==> src/rtl/program_counter_if.sv <==
// Program-counter bus: the current instruction byte address, driven by the PC
// and consumed by instruction fetch and the next-PC datapath.
interface program_counter_if #(
  parameter int WIDTH = 32
);
  logic [WIDTH-1:0] pc;

  modport master (output pc);
  modport slave  (input  pc);
endinterface

==> src/rtl/program_counter.sv <==
// Single-cycle CPU program counter: advances by STEP bytes every rising edge,
// forced asynchronously to RESET_VALUE while reset is high.
module program_counter #(
  parameter int               WIDTH       = 32,
  parameter logic [WIDTH-1:0] RESET_VALUE = '0,
  parameter int               STEP        = 4
) (
  input  logic               clock,
  input  logic               reset,
  program_counter_if.master  pc_if
);

  // The declaration value gives a defined PC at power-up even when reset is never pulsed.
  logic [WIDTH-1:0] r_pc = RESET_VALUE;
  logic [WIDTH-1:0] w_pc_next;

  // Wraps modulo 2^WIDTH by truncation; there is no overflow flag.
  assign w_pc_next = r_pc + WIDTH'(STEP);

  always_ff @(posedge clock or posedge reset) begin
    if (reset) r_pc <= RESET_VALUE;
    else       r_pc <= w_pc_next;
  end

  assign pc_if.pc = r_pc;

endmodule

==> src/flat_wrapper.sv <==
// flat-port wrapper written by rule: the top's interface ports become plain ports
module program_counter_flat 
#(
  parameter int               WIDTH       = 32,
  parameter logic [WIDTH-1:0] RESET_VALUE = '0,
  parameter int               STEP        = 4
)
  (clock, reset, pc_if_pc);
  program_counter_if #(.WIDTH(WIDTH)) pc_if_i ();
  input  logic clock;
  input  logic reset;
  output wire logic [$bits(pc_if_i.pc)-1:0] pc_if_pc;
  assign pc_if_pc = pc_if_i.pc;
  program_counter #(.WIDTH(WIDTH), .RESET_VALUE(RESET_VALUE), .STEP(STEP)) u_core (.clock(clock), .reset(reset), .pc_if(pc_if_i));
endmodule
==> config.mk <==
export PLATFORM = ihp-sg13g2
export DESIGN_NAME = program_counter_flat
export DESIGN_NICKNAME = d
export VERILOG_FILES = /design/src/rtl/program_counter_if.sv /design/src/rtl/program_counter.sv /design/src/flat_wrapper.sv
export SDC_FILE = /design/constraint.sdc
export NUM_CORES = 1
export LEC_CHECK = 0
export ABC_AREA = 1
export BUFFER_PORTS_ARGS = -buffer_cell sg13g2_buf_2
export CAP_MARGIN = 20
export CORE_MARGIN = 17
export CORE_UTILIZATION = 50
export DETAILED_ROUTE_END_ITERATION = 16
export GPL_TIMING_DRIVEN = 0
export PLACE_DENSITY = 0.85
export SKIP_CTS_REPAIR_TIMING = 1
export SLEW_MARGIN = 20
export SYNTH_ARGS = -nofsm -noshare
export SYNTH_HDL_FRONTEND = slang
export SYNTH_SLANG_ARGS = --single-unit
==> constraint.sdc <==
create_clock -name clock -period 6.97 [get_ports clock]
set_input_delay 1.0455 -clock clock [delete_from_list [all_inputs] [get_ports clock]]
set_output_delay 1.0455 -clock clock [all_outputs]
set_load 0.05 [all_outputs]
# After elaboration in Yosys (flattened, before gate mapping)
# Index checks and enable logic that the tools add are counted.
dict set report op_classes {
  add_sub_neg 1
}
# op count
set ops {}
lappend ops {{adder 32 x 3 -> 32 bit, second input constant} 1}
dict set report word_totals {
  input_bits 2
  wordCells 2
  reg_bits 32
  out_inout_bits 32
}

# Logic depth before layout (Yosys ltp)
# Gate-level depths: netlist (run 1).
dict set report depth {
  word_depth 1
  depth_mapped 13
  depth_no_buf 13
}

# Worst setup path before layout (run 1)
# No wires, ideal clock.
dict set report synth_path {
  kind {reg-to-reg}
  from {register u_core.r_pc[2] (netlist: u_core.pc_if.pc[2])}
  to {register u_core.r_pc[30] (netlist: u_core.pc_if.pc[30])}
  t_arrival_ns 2.365
  setup_time_ns 0.121
  required_time_ns 6.849
  stages_incl_launch_ff 14
  period_less_slack_ns 2.486
  setup_slack_ns 4.484
  n_path_buf 0
  path_cell_list {dfrbpq_1 nand2_2 nor3_2 nand4_1 nor3_2 nand4_1 nor3_2 nand4_1 nor3_2 nand4_1 nor3_2 nand3_1 nand2_1 nand2_1}
}
dict set report synth_via {
  elab_chain_len 1
}
# element line
set synth_lines {}
lappend synth_lines {{from (decl)} program_counter.sv:14} ;# logic [WIDTH-1:0] r_pc = RESET_VALUE;
lappend synth_lines {{from (signal assigned)} program_counter.sv:22} ;# else r_pc <= w_pc_next;
lappend synth_lines {{adder 32 x 3 -> 32 bit} program_counter.sv:18} ;# assign w_pc_next = r_pc + WIDTH'(STEP);
lappend synth_lines {{net u_core.w_pc_next[30]} program_counter.sv:15} ;# logic [WIDTH-1:0] w_pc_next;
# The timed path passes the listed nets, and every way through them passes these cells.

# Worst setup path after layout (run 1)
dict set report layout_path {
  from {register u_core.r_pc[2] (netlist: u_core.pc_if.pc[2])}
  to {register u_core.r_pc[29] (netlist: u_core.pc_if.pc[29])}
}
# Same word-level chain as after synthesis.

==> results of run 1 <==
-- cells by family (layout without fill, tap and decap cells) --
family	after synthesis	after routing	share of synthesized area, %
buffers and inverters	21	68	5.15
and+or+nand+nor	36	36	15.8
other	1	2	0.317
DFF	30	30	64.2
xor gates and xnor gates	16	16	10.1
AOI/OAI and AO/OA	11	11	4.44
-- power groups by stage --
stage                     clock network [uW]  registers (uW)  logic [uW]
after CTS                               64.7             229        4.27
after global routing                    70.4             229        4.70
after global placement                     0             233        3.51
final                                   63.4             229        4.25
after floorplan                            0             233        2.87
after detailed placement                   0             233        4.24
-- cell type report --
type | count | area, um2
Sequential cell | 30 | 1470
Multi-Input combinational cell | 63 | 695
Clock inverter | 2 | 10.9
Inverter | 19 | 103
Tie cell | 2 | 14.5
Buffer | 2 | 14.5
Fill cell | 219 | 1610
Timing Repair Buffer | 36 | 318
Clock buffer | 9 | 81.6
-- placed cells by master (no fill, tap or decap) --
cell and count:
buf_2 40, dfrbpq_1 30, inv_1 21, nor2b_1 10
xnor2_1 10, nand2_1 7, buf_1 7, nand4_1 6
xor2_1 6, nor3_2 5, nand3_1 5, a21oi_1 5
o21ai_1 5, tielo 2, nand2_2 1, nor3_1 1
nor2_1 1, a22oi_1 1
-- layer usage --
layer | part of all wire (%) | track usage, % | routed length [um] | vias to the layer above
Metal5 | 0 | 0 | 0 | -
Metal2 | 55 | 13.8 | 2000 | 409
Metal4 | 1.7 | 0.330 | 61 | 0
Metal1 | - | - | - | 484
Metal3 | 43 | 7.67 | 1560 | 11
-- worst max path at each step --
stage | from | end | slack [ps]
global route | u_core.pc_if.pc[2]$_DFF_PP0_ | u_core.pc_if.pc[30]$_DFF_PP0_ | 3770
CTS | u_core.pc_if.pc[2]$_DFF_PP0_ | u_core.pc_if.pc[29]$_DFF_PP0_ | 4160
detailed placement | u_core.pc_if.pc[2]$_DFF_PP0_ | u_core.pc_if.pc[30]$_DFF_PP0_ | 4170
floorplan | u_core.pc_if.pc[2]$_DFF_PP0_ | u_core.pc_if.pc[30]$_DFF_PP0_ | 4480
finish | u_core.pc_if.pc[2]$_DFF_PP0_ | u_core.pc_if.pc[29]$_DFF_PP0_ | 4160
global placement | u_core.pc_if.pc[2]$_DFF_PP0_ | u_core.pc_if.pc[30]$_DFF_PP0_ | 4410
-- per-stage QoR --
stage	total power (uW)	cells	hold WS (ps)	area [um2]
6_report	297	163	293	2710
5_1_grt	304	163	309	2710
4_1_cts	298	163	297	2710
3_5_place_dp	237	152	285	2610
3_3_place_gp	236	147	279	2580
2_1_floorplan	236	116	410	2300
==> flow_summary.toml, run 1 <==
[critical_path]
slowest_delay_ps = 280
cp.buffers_inverters = 0
worstPathMaxFanout = 7
worst-path-stages = 12
r2r-end = "u_core.pc_if.pc[29]$_DFF_PP0_"
cp-end-kind = "flip-flop"
rrSetupSlack_ps = 4160
criticalPathCategory = "reg -> reg"
crit_chain = "nand2_2, nor3_2, nand4_1, nor3_2, nand4_1, nor3_2, nand4_1, nor3_2, nand4_1, nor3_2, nand3_1, nor2b_1"
r2r-start = "u_core.pc_if.pc[2]$_DFF_PP0_"
cp-start-kind = "flip-flop"
cpLargestDelayFamily = "simple AND/OR/NAND/NOR gates"
rr_worst_depth = 12
cp_common_cell = "nor3_2"
crit_arrival_ps = 2920
crit_required_ps = 7080
critPathSlowestCell = "nand4_1"

[timing]
hold_viol = 0
finalCriticalPeriod_ps = 2810
skew_ps = 9.69
setup_violations = 0
rsz0062_at_grt = "false"
max_freq_ghz = 0.356
maxSlewHeadroom_pct = 89.3
fin_ws_ps = 4160
min_period_over_period_pct = 40.3
fanout_violations = 0
slew_violations = 0
worst_pin_slew_ps = 267
fin_tns_setup_ps = 0

[global_route]
antenna_found_initial = 0
track_usage_pct = 5.23
grt_start_max_net_pins = 9
grt_pass1_vias = 944
grt-ovfl-total = 0
grt_pass1_wl_mm = 5.83

[route]
drc = 0
num_vias = 904
drt_iter0_drc = 35
wl_per_cell_um = 22.2
ant_nets = 0
viasPerCell = 5.55
routed_wl_mm = 3.62
dr.pass1.iters = 4

[cts]
ctsHtreeMaxLevel = 3
cts.sinks = 30
cts_tree = "built"
clkLatencyLatePin_ps = 230
numCtsBuffers = 9
clock_path_buffers = 2
clk_pin_slew_ps = 50
root_buffer = "buf_2"

[pwr]
combPwrFrac_pct = 1.4
power_density_nw_per_um2 = 110
p_clk_share_pct = 21.3
leakage_uw = 0.115
p_seq_share_pct = 77.2
peakVddDrop_mv = 0.823
swShare_pct = 13.7
intPower_uw = 256
switching_power_uw = 40.7

[floorplanning]
dieArea_um2 = 10300
die_h_um = 102
row_count = 17
nWellTaps = 0
initial_core_util_pct = 53.0
die_width_um = 102
core_area_um2 = 4320
pin_count = 34

[yosys]
synth_top_area_cell = "dfrbpq_1"
synth_top_cells_by_area = "dfrbpq_1 (64%), xnor2_1 (6.3%), inv_1 (4.5%)"
ys_seq_area_share_pct = 64.2
synth.top_cell.area_share_pct = 64.2
synth_ff_type = "dfrbpq_1"
ys_types = 17
yosysMostFrequentCell = "dfrbpq_1"
syn-cell-area_um2 = 2290
syn_inst = 115
netlist_top_cells_count = "dfrbpq_1 (30), inv_1 (19), nor2b_1 (10), xnor2_1 (10), nand2_1 (7)"
ys_seq_elements = 30
ys_warn_count = 1
synth.avg_cell_area_um2 = 19.9

[final_layout]
largest_reg_flops = 30
final_util_pct = 62.7
area_growth_pct = 18.2
diodes = 0
nNetsFinal = 165
drive_gt1_share_pct = 28.2

[run_status]
status = "complete, no violations"

[placed_design]
port_buffers = 31
globalplace.congestion = 0.497
post-place-ws_ps = 4170
place_hpwl_mm = 2.87

[worst_hold_path]
holdPathStages = 1
min_to = "u_core.pc_if.pc[22]$_DFF_PP0_"
min_path_type = "reg -> reg"
min_from = "u_core.pc_if.pc[22]$_DFF_PP0_"

[job]
maxCapViolCount = 0
(Power assumes the default switching activity.)
==> run 2: changes to the inputs <==
ABC_AREA = 0   (was 1)
CORE_UTILIZATION = 48   (was 50)
clock period = 2.3 ns   (was 6.97 ns; I/O delays follow)
==> run 2 against run 1 <==
Power rose to 3.3 times the previous value. Largest cell class unchanged. Largest power group unchanged. Final cell count did not move. First-iteration DRC count fell by 23%. Clock power rose to 4.1 times the previous value. Synthesized area rose by 6.7%. Core utilization fell by 2.3 points. Highest routed layer unchanged. Flip-flop and latch count did not move. Critical endpoint is now u_core.pc_if.pc[22]$_DFF_PP0_. Worst hold slack got worse by 16 ps. Worst setup slack got worse by 3300 ps.
==> flow_summary.toml, run 2 <==
[run_status]
status = "complete, no violations"

[timing]
fin_tns_setup_ps = 0
maxSlewHeadroom_pct = 87.6
timing.hold.ws_ps = 277
finalCriticalPeriod_ps = 1480
max_freq_ghz = 0.674
fanout_violations = 0
worst_pin_slew_ps = 310
skew_ps = 3.95
slew_violations = 0
rsz0062_at_grt = "false"
min_period_over_period_pct = 64.5
fin_ws_ps = 816
hold_viol = 0
setup_violations = 0

[critical_path]
crit_path_end = "u_core.pc_if.pc[22]$_DFF_PP0_"
r2r-end = "u_core.pc_if.pc[22]$_DFF_PP0_"
crit_arrival_ps = 1580
cp-end-kind = "flip-flop"
slowest_delay_ps = 320
cp.buffers_inverters = 2
critPathSlowestCell = "nand4_1"
rrSetupSlack_ps = 820
rr_worst_depth = 6
cp-start-kind = "flip-flop"
crit_required_ps = 2390
cp_common_cell = "nand4_1"
r2r-start = "u_core.pc_if.pc[2]$_DFF_PP0_"
crit_start = "u_core.pc_if.pc[2]$_DFF_PP0_"
cpLargestDelayFamily = "simple AND/OR/NAND/NOR gates"
worst-path-stages = 6
criticalPathCategory = "reg -> reg"
crit_chain = "nand4_1, nor4_2, buf_8, buf_1, nand4_1, xnor2_1"
worstPathMaxFanout = 8

[pwr]
leakage_uw = 0.135
p_seq_share_pct = 71.8
swShare_pct = 13.0
switching_power_uw = 126
p_clk_share_pct = 26.9
peakVddDrop_mv = 3.82
combPwrFrac_pct = 1.3
power_density_nw_per_um2 = 333
intPower_uw = 845

[placed_design]
dp_cells = 152
port_buffers = 31
placed_area_um2 = 2780
place_hpwl_mm = 3.00
post-place-ws_ps = 817
globalplace.congestion = 0.477

[route]
dr_wl_metal3_mm = 1.54
wl_metal2_mm = 2.27
route.metal4.wl_um = 50
wl_per_cell_um = 23.7
drc = 0
viasPerCell = 5.66
routed_wl_mm = 3.86
dr.pass1.iters = 3
drt_iter0_drc = 27
ant_nets = 0
num_vias = 923

[cts]
root_buffer = "buf_4"
clk_pin_slew_ps = 40
ctsHtreeMaxLevel = 3
cts.sinks = 30
clock_path_buffers = 2
cts_tree = "built"
numCtsBuffers = 9
clkLatencyLatePin_ps = 210

[global_route]
grt_pass1_vias = 990
grt-ovfl-total = 0
grt_start_max_net_pins = 9
track_usage_pct = 5.21
antenna_found_initial = 0
grt_pass1_wl_mm = 6.16

[final_layout]
diodes = 0
drive_gt1_share_pct = 27.6
fillCellCount = 258
final_cell_mix = "buf_2 (31), dfrbpq_1 (30), xnor2_1 (26)"
area_growth_pct = 19.4
fin_area_um2 = 2920
nNetsFinal = 165
fin_cells = 163
final_common_cell = "buf_2"
largest_reg_flops = 30
seq_area_um2 = 1470
multi_input_area_um2 = 907

[yosys]
ys_warn_count = 1
synth_top_area_cell = "dfrbpq_1"
ys_types = 17
yosysMostFrequentCell = "dfrbpq_1"
synth_top_cells_by_area = "dfrbpq_1 (60%), xnor2_1 (15%), nand4_1 (5.3%)"
syn-cell-area_um2 = 2440
synth_ff_type = "dfrbpq_1"
ys_seq_elements = 30
synth.avg_cell_area_um2 = 21.4
synth.top_cell.area_share_pct = 60.1
netlist_top_cells_count = "dfrbpq_1 (30), xnor2_1 (26), nand3_1 (12), nand4_1 (12), nand2_1 (8)"
syn_inst = 114
ys_seq_area_share_pct = 60.1

[floorplanning]
row_count = 18
dieArea_um2 = 11100
pin_count = 34
core_area_um2 = 4830
nWellTaps = 0
die_h_um = 105
initial_core_util_pct = 50.6
die_width_um = 105

[worst_hold_path]
min_path_type = "reg -> reg"

[job]
maxCapViolCount = 0
==> run 2: worst register-to-register path, delay by kind of cell, from the launching register on <==
kind                   cells  stage delay, ps
buffers and inverters      2             280
XOR/XNOR                   1             120
AND/OR/NAND/NOR            3             730
flip-flops                 1             250
==> run 2: power groups by stage <==
stage          Combinational, uW  Clock (uW)  Sequential (uW)
2_1_floorplan               8.68           0              705
3_3_place_gp                10.5           0              706
3_5_place_dp                12.8           0              705
4_1_cts                     12.8         266              698
5_1_grt                     14.0         292              697
6_report                    12.7         261              698
==> run 2: area by class of cell <==
| type | count | area share (%) |
|---|---|---|
| plain buffers | 3 | 1.31 |
| clock inverters | 2 | 0.373 |
| tie cells | 2 | 0.498 |
| multi-input cells | 76 | 31.1 |
| flip-flops and latches | 30 | 50.4 |
| repair buffers | 37 | 11.1 |
| inverters | 4 | 0.746 |
| clock buffers | 9 | 4.48 |
==> run 2: metal layers <==
layer	up-vias	share of wire [%]	global-route usage, %
Metal2	401	59	13.9
Metal1	514	-	-
Metal3	8	40	7.55
Metal5	-	0	0
Metal4	0	1.3	0.176
==> run 2: logic make-up after synthesis <==
group / synth area share, %
buffers and inverters: 2.45
other: 0.297
DFF: 60.1
xor gates and xnor gates: 17.2
and+or+nand+nor: 19.9
==> run 2: through the flow <==
stage	utilization, %	total power, uW
2_1_floorplan	-	714
3_3_place_gp	56.5	716
3_5_place_dp	57.4	718
4_1_cts	60.4	977
5_1_grt	60.4	1000
6_report	60.4	972
==> run 2: how the worst min path moves through the flow <==
stage / startpoint / end / slack, ps / cells past startpoint
after floorplan: u_core.pc_if.pc[31]$_DFF_PP0_ / u_core.pc_if.pc[31]$_DFF_PP0_ / 410 / 1
after global placement: u_core.pc_if.pc[31]$_DFF_PP0_ / u_core.pc_if.pc[31]$_DFF_PP0_ / 270 / 1
after detailed placement: u_core.pc_if.pc[31]$_DFF_PP0_ / u_core.pc_if.pc[31]$_DFF_PP0_ / 270 / 1
after CTS: u_core.pc_if.pc[31]$_DFF_PP0_ / u_core.pc_if.pc[31]$_DFF_PP0_ / 280 / 1
after global routing: u_core.pc_if.pc[31]$_DFF_PP0_ / u_core.pc_if.pc[31]$_DFF_PP0_ / 290 / 1
final: u_core.pc_if.pc[31]$_DFF_PP0_ / u_core.pc_if.pc[31]$_DFF_PP0_ / 280 / 1
==> run 3: changes to the inputs <==
clock period = 1.2 ns   (was 2.3 ns; I/O delays follow)
==> run 3 against run 2 <==
The flow now finishes with violations (setup timing). Clock power grew 120%. Highest routed layer unchanged. Worst hold slack gained 4.0 ps. Routed wire length up 13%. Power increased by 99%. Final cell count up 13%. Combinational power rose by 87%. Clock-buffer cell count grew 5. Largest power group unchanged. Critical path type unchanged. Sequential share of layout area down 3.0 points. Global-route usage grew 0.33 points. Clock skew increased by 2.0 ps. Final area increased by 7.6%.
==> flow_summary.toml, run 3 (synthesized netlist as in run 2, its figures left out) <==
[run_status]
status = "complete, but fails checks"
violations = "setup timing"

[floorplanning]
pin_count = 34
die_h_um = 105
row_count = 18
core_area_um2 = 4830
initial_core_util_pct = 50.6
nWellTaps = 0
die_width_um = 105
dieArea_um2 = 11100

[critical_path]
criticalPathCategory = "reg -> reg"
cp-end-kind = "flip-flop"
worstPathMaxFanout = 4
crit_required_ps = 1300
cp-start-kind = "flip-flop"
rr_worst_depth = 6
rrSetupSlack_ps = -10
crit_arrival_ps = 1310

[job]
maxCapViolCount = 0

[timing]
worst_pin_slew_ps = 235
fin_ws_ps = -12.1
slew_violations = 0
timing.hold.ws_ps = 281
max_freq_ghz = 0.825
min_period_over_period_pct = 101
fanout_violations = 0
rsz0062_at_grt = "true"
skew_ps = 5.96
setup_violations = 4
maxSlewHeadroom_pct = 90.6
hold_viol = 0
finalCriticalPeriod_ps = 1210

[route]
dr_wl_metal3_mm = 1.71
wl_per_cell_um = 23.5
dr.pass1.iters = 4
drt_iter0_drc = 38
ant_nets = 0
viasPerCell = 5.44
drc = 0
num_vias = 1006
routed_wl_mm = 4.34
route.metal4.wl_um = 120
wl_metal2_mm = 2.51

[final_layout]
largest_reg_flops = 30
final_common_cell = "buf_2"
area_growth_pct = 28.5
nNetsFinal = 182
final_cell_mix = "buf_2 (35), xnor2_1 (26), buf_1 (25)"
diodes = 0
final_util_pct = 65.0
fin_cells = 185
drive_gt1_share_pct = 32.4

[global_route]
grt-ovfl-total = 0
track_usage_pct = 5.54
grt_start_max_net_pins = 9
grt_pass1_vias = 1002
antenna_found_initial = 0
grt_pass1_wl_mm = 6.50

[placed_design]
globalplace.congestion = 0.528
dp_cells = 151
place_hpwl_mm = 3.03
port_buffers = 31

[cts]
cts_tree = "built"
root_buffer = "buf_4"
clock_path_buffers = 2
numCtsBuffers = 9
clk_pin_slew_ps = 40
ctsHtreeMaxLevel = 3
cts.sinks = 30
clkLatencyLatePin_ps = 210

[pwr]
peakVddDrop_mv = 5.88
power_density_nw_per_um2 = 617
p_total_uw = 1940
leakage_uw = 0.124

[worst_hold_path]
holdPathStages = 1
min_path_type = "reg -> reg"
## run 3: cell count changes in the layout (fill, tap and decap cells not counted)
cell,previous run,this run
buf_16,0,1
dfrbpq_2,0,10
dfrbpq_1,30,20
buf_2,31,35
buf_1,8,25
## run 3: path summary, 6_finish.rpt
path,to,startpoint
max reg2reg,u_core.pc_if.pc[22]$_DFF_PP0_,u_core.pc_if.pc[5]$_DFF_PP0_
max,u_core.pc_if.pc[22]$_DFF_PP0_,u_core.pc_if.pc[5]$_DFF_PP0_
min,u_core.pc_if.pc[31]$_DFF_PP0_,u_core.pc_if.pc[31]$_DFF_PP0_
max in group asynchronous,u_core.pc_if.pc[27]$_DFF_PP0_,reset
min reg2reg,u_core.pc_if.pc[31]$_DFF_PP0_,u_core.pc_if.pc[31]$_DFF_PP0_
min in group asynchronous,u_core.pc_if.pc[12]$_DFF_PP0_,reset
## run 3: critical path, stage by stage (launching register included)
cell	delay, ps
dfrbpq_2	200
nand4_1	220
nor4_2	240
buf_8	130
buf_2	80
nand4_1	110
xnor2_1	120
## run 3: final cells by class
type | count | area (um2)
Tie cell | 2 | 14.5
Buffer | 3 | 38.1
Clock buffer | 14 | 167
Timing Repair Buffer | 54 | 494
Multi-Input combinational cell | 76 | 907
Inverter | 4 | 21.8
Fill cell | 240 | 1690
Sequential cell | 30 | 1490
Clock inverter | 2 | 10.9
## run 3: metrics by stage
stage	area [um2]	setup TNS, ps	setup WS (ps)
floorplan	2470	-85.9	-43.2
global placement	2750	-29.1	-18.1
detailed placement	2790	-1440	-228
CTS	2960	-1580	-238
global route	3140	-729	-93.3
finish	3140	-28.5	-12.1
## run 3: power breakdown
part	switching [uW]	internal (uW)	total, uW
Combinational	19.9	3.96	23.8
Sequential	0	1340	1340
Clock	247	325	573
## run 3: metal layers
layer / up-vias / share of wire, % / track usage [%]
Metal1: 547 / - / -
Metal2: 436 / 58 / 14.2
Metal3: 23 / 39 / 8.68
Metal4: 0 / 2.8 / 0
Metal5: - / 0 / 0
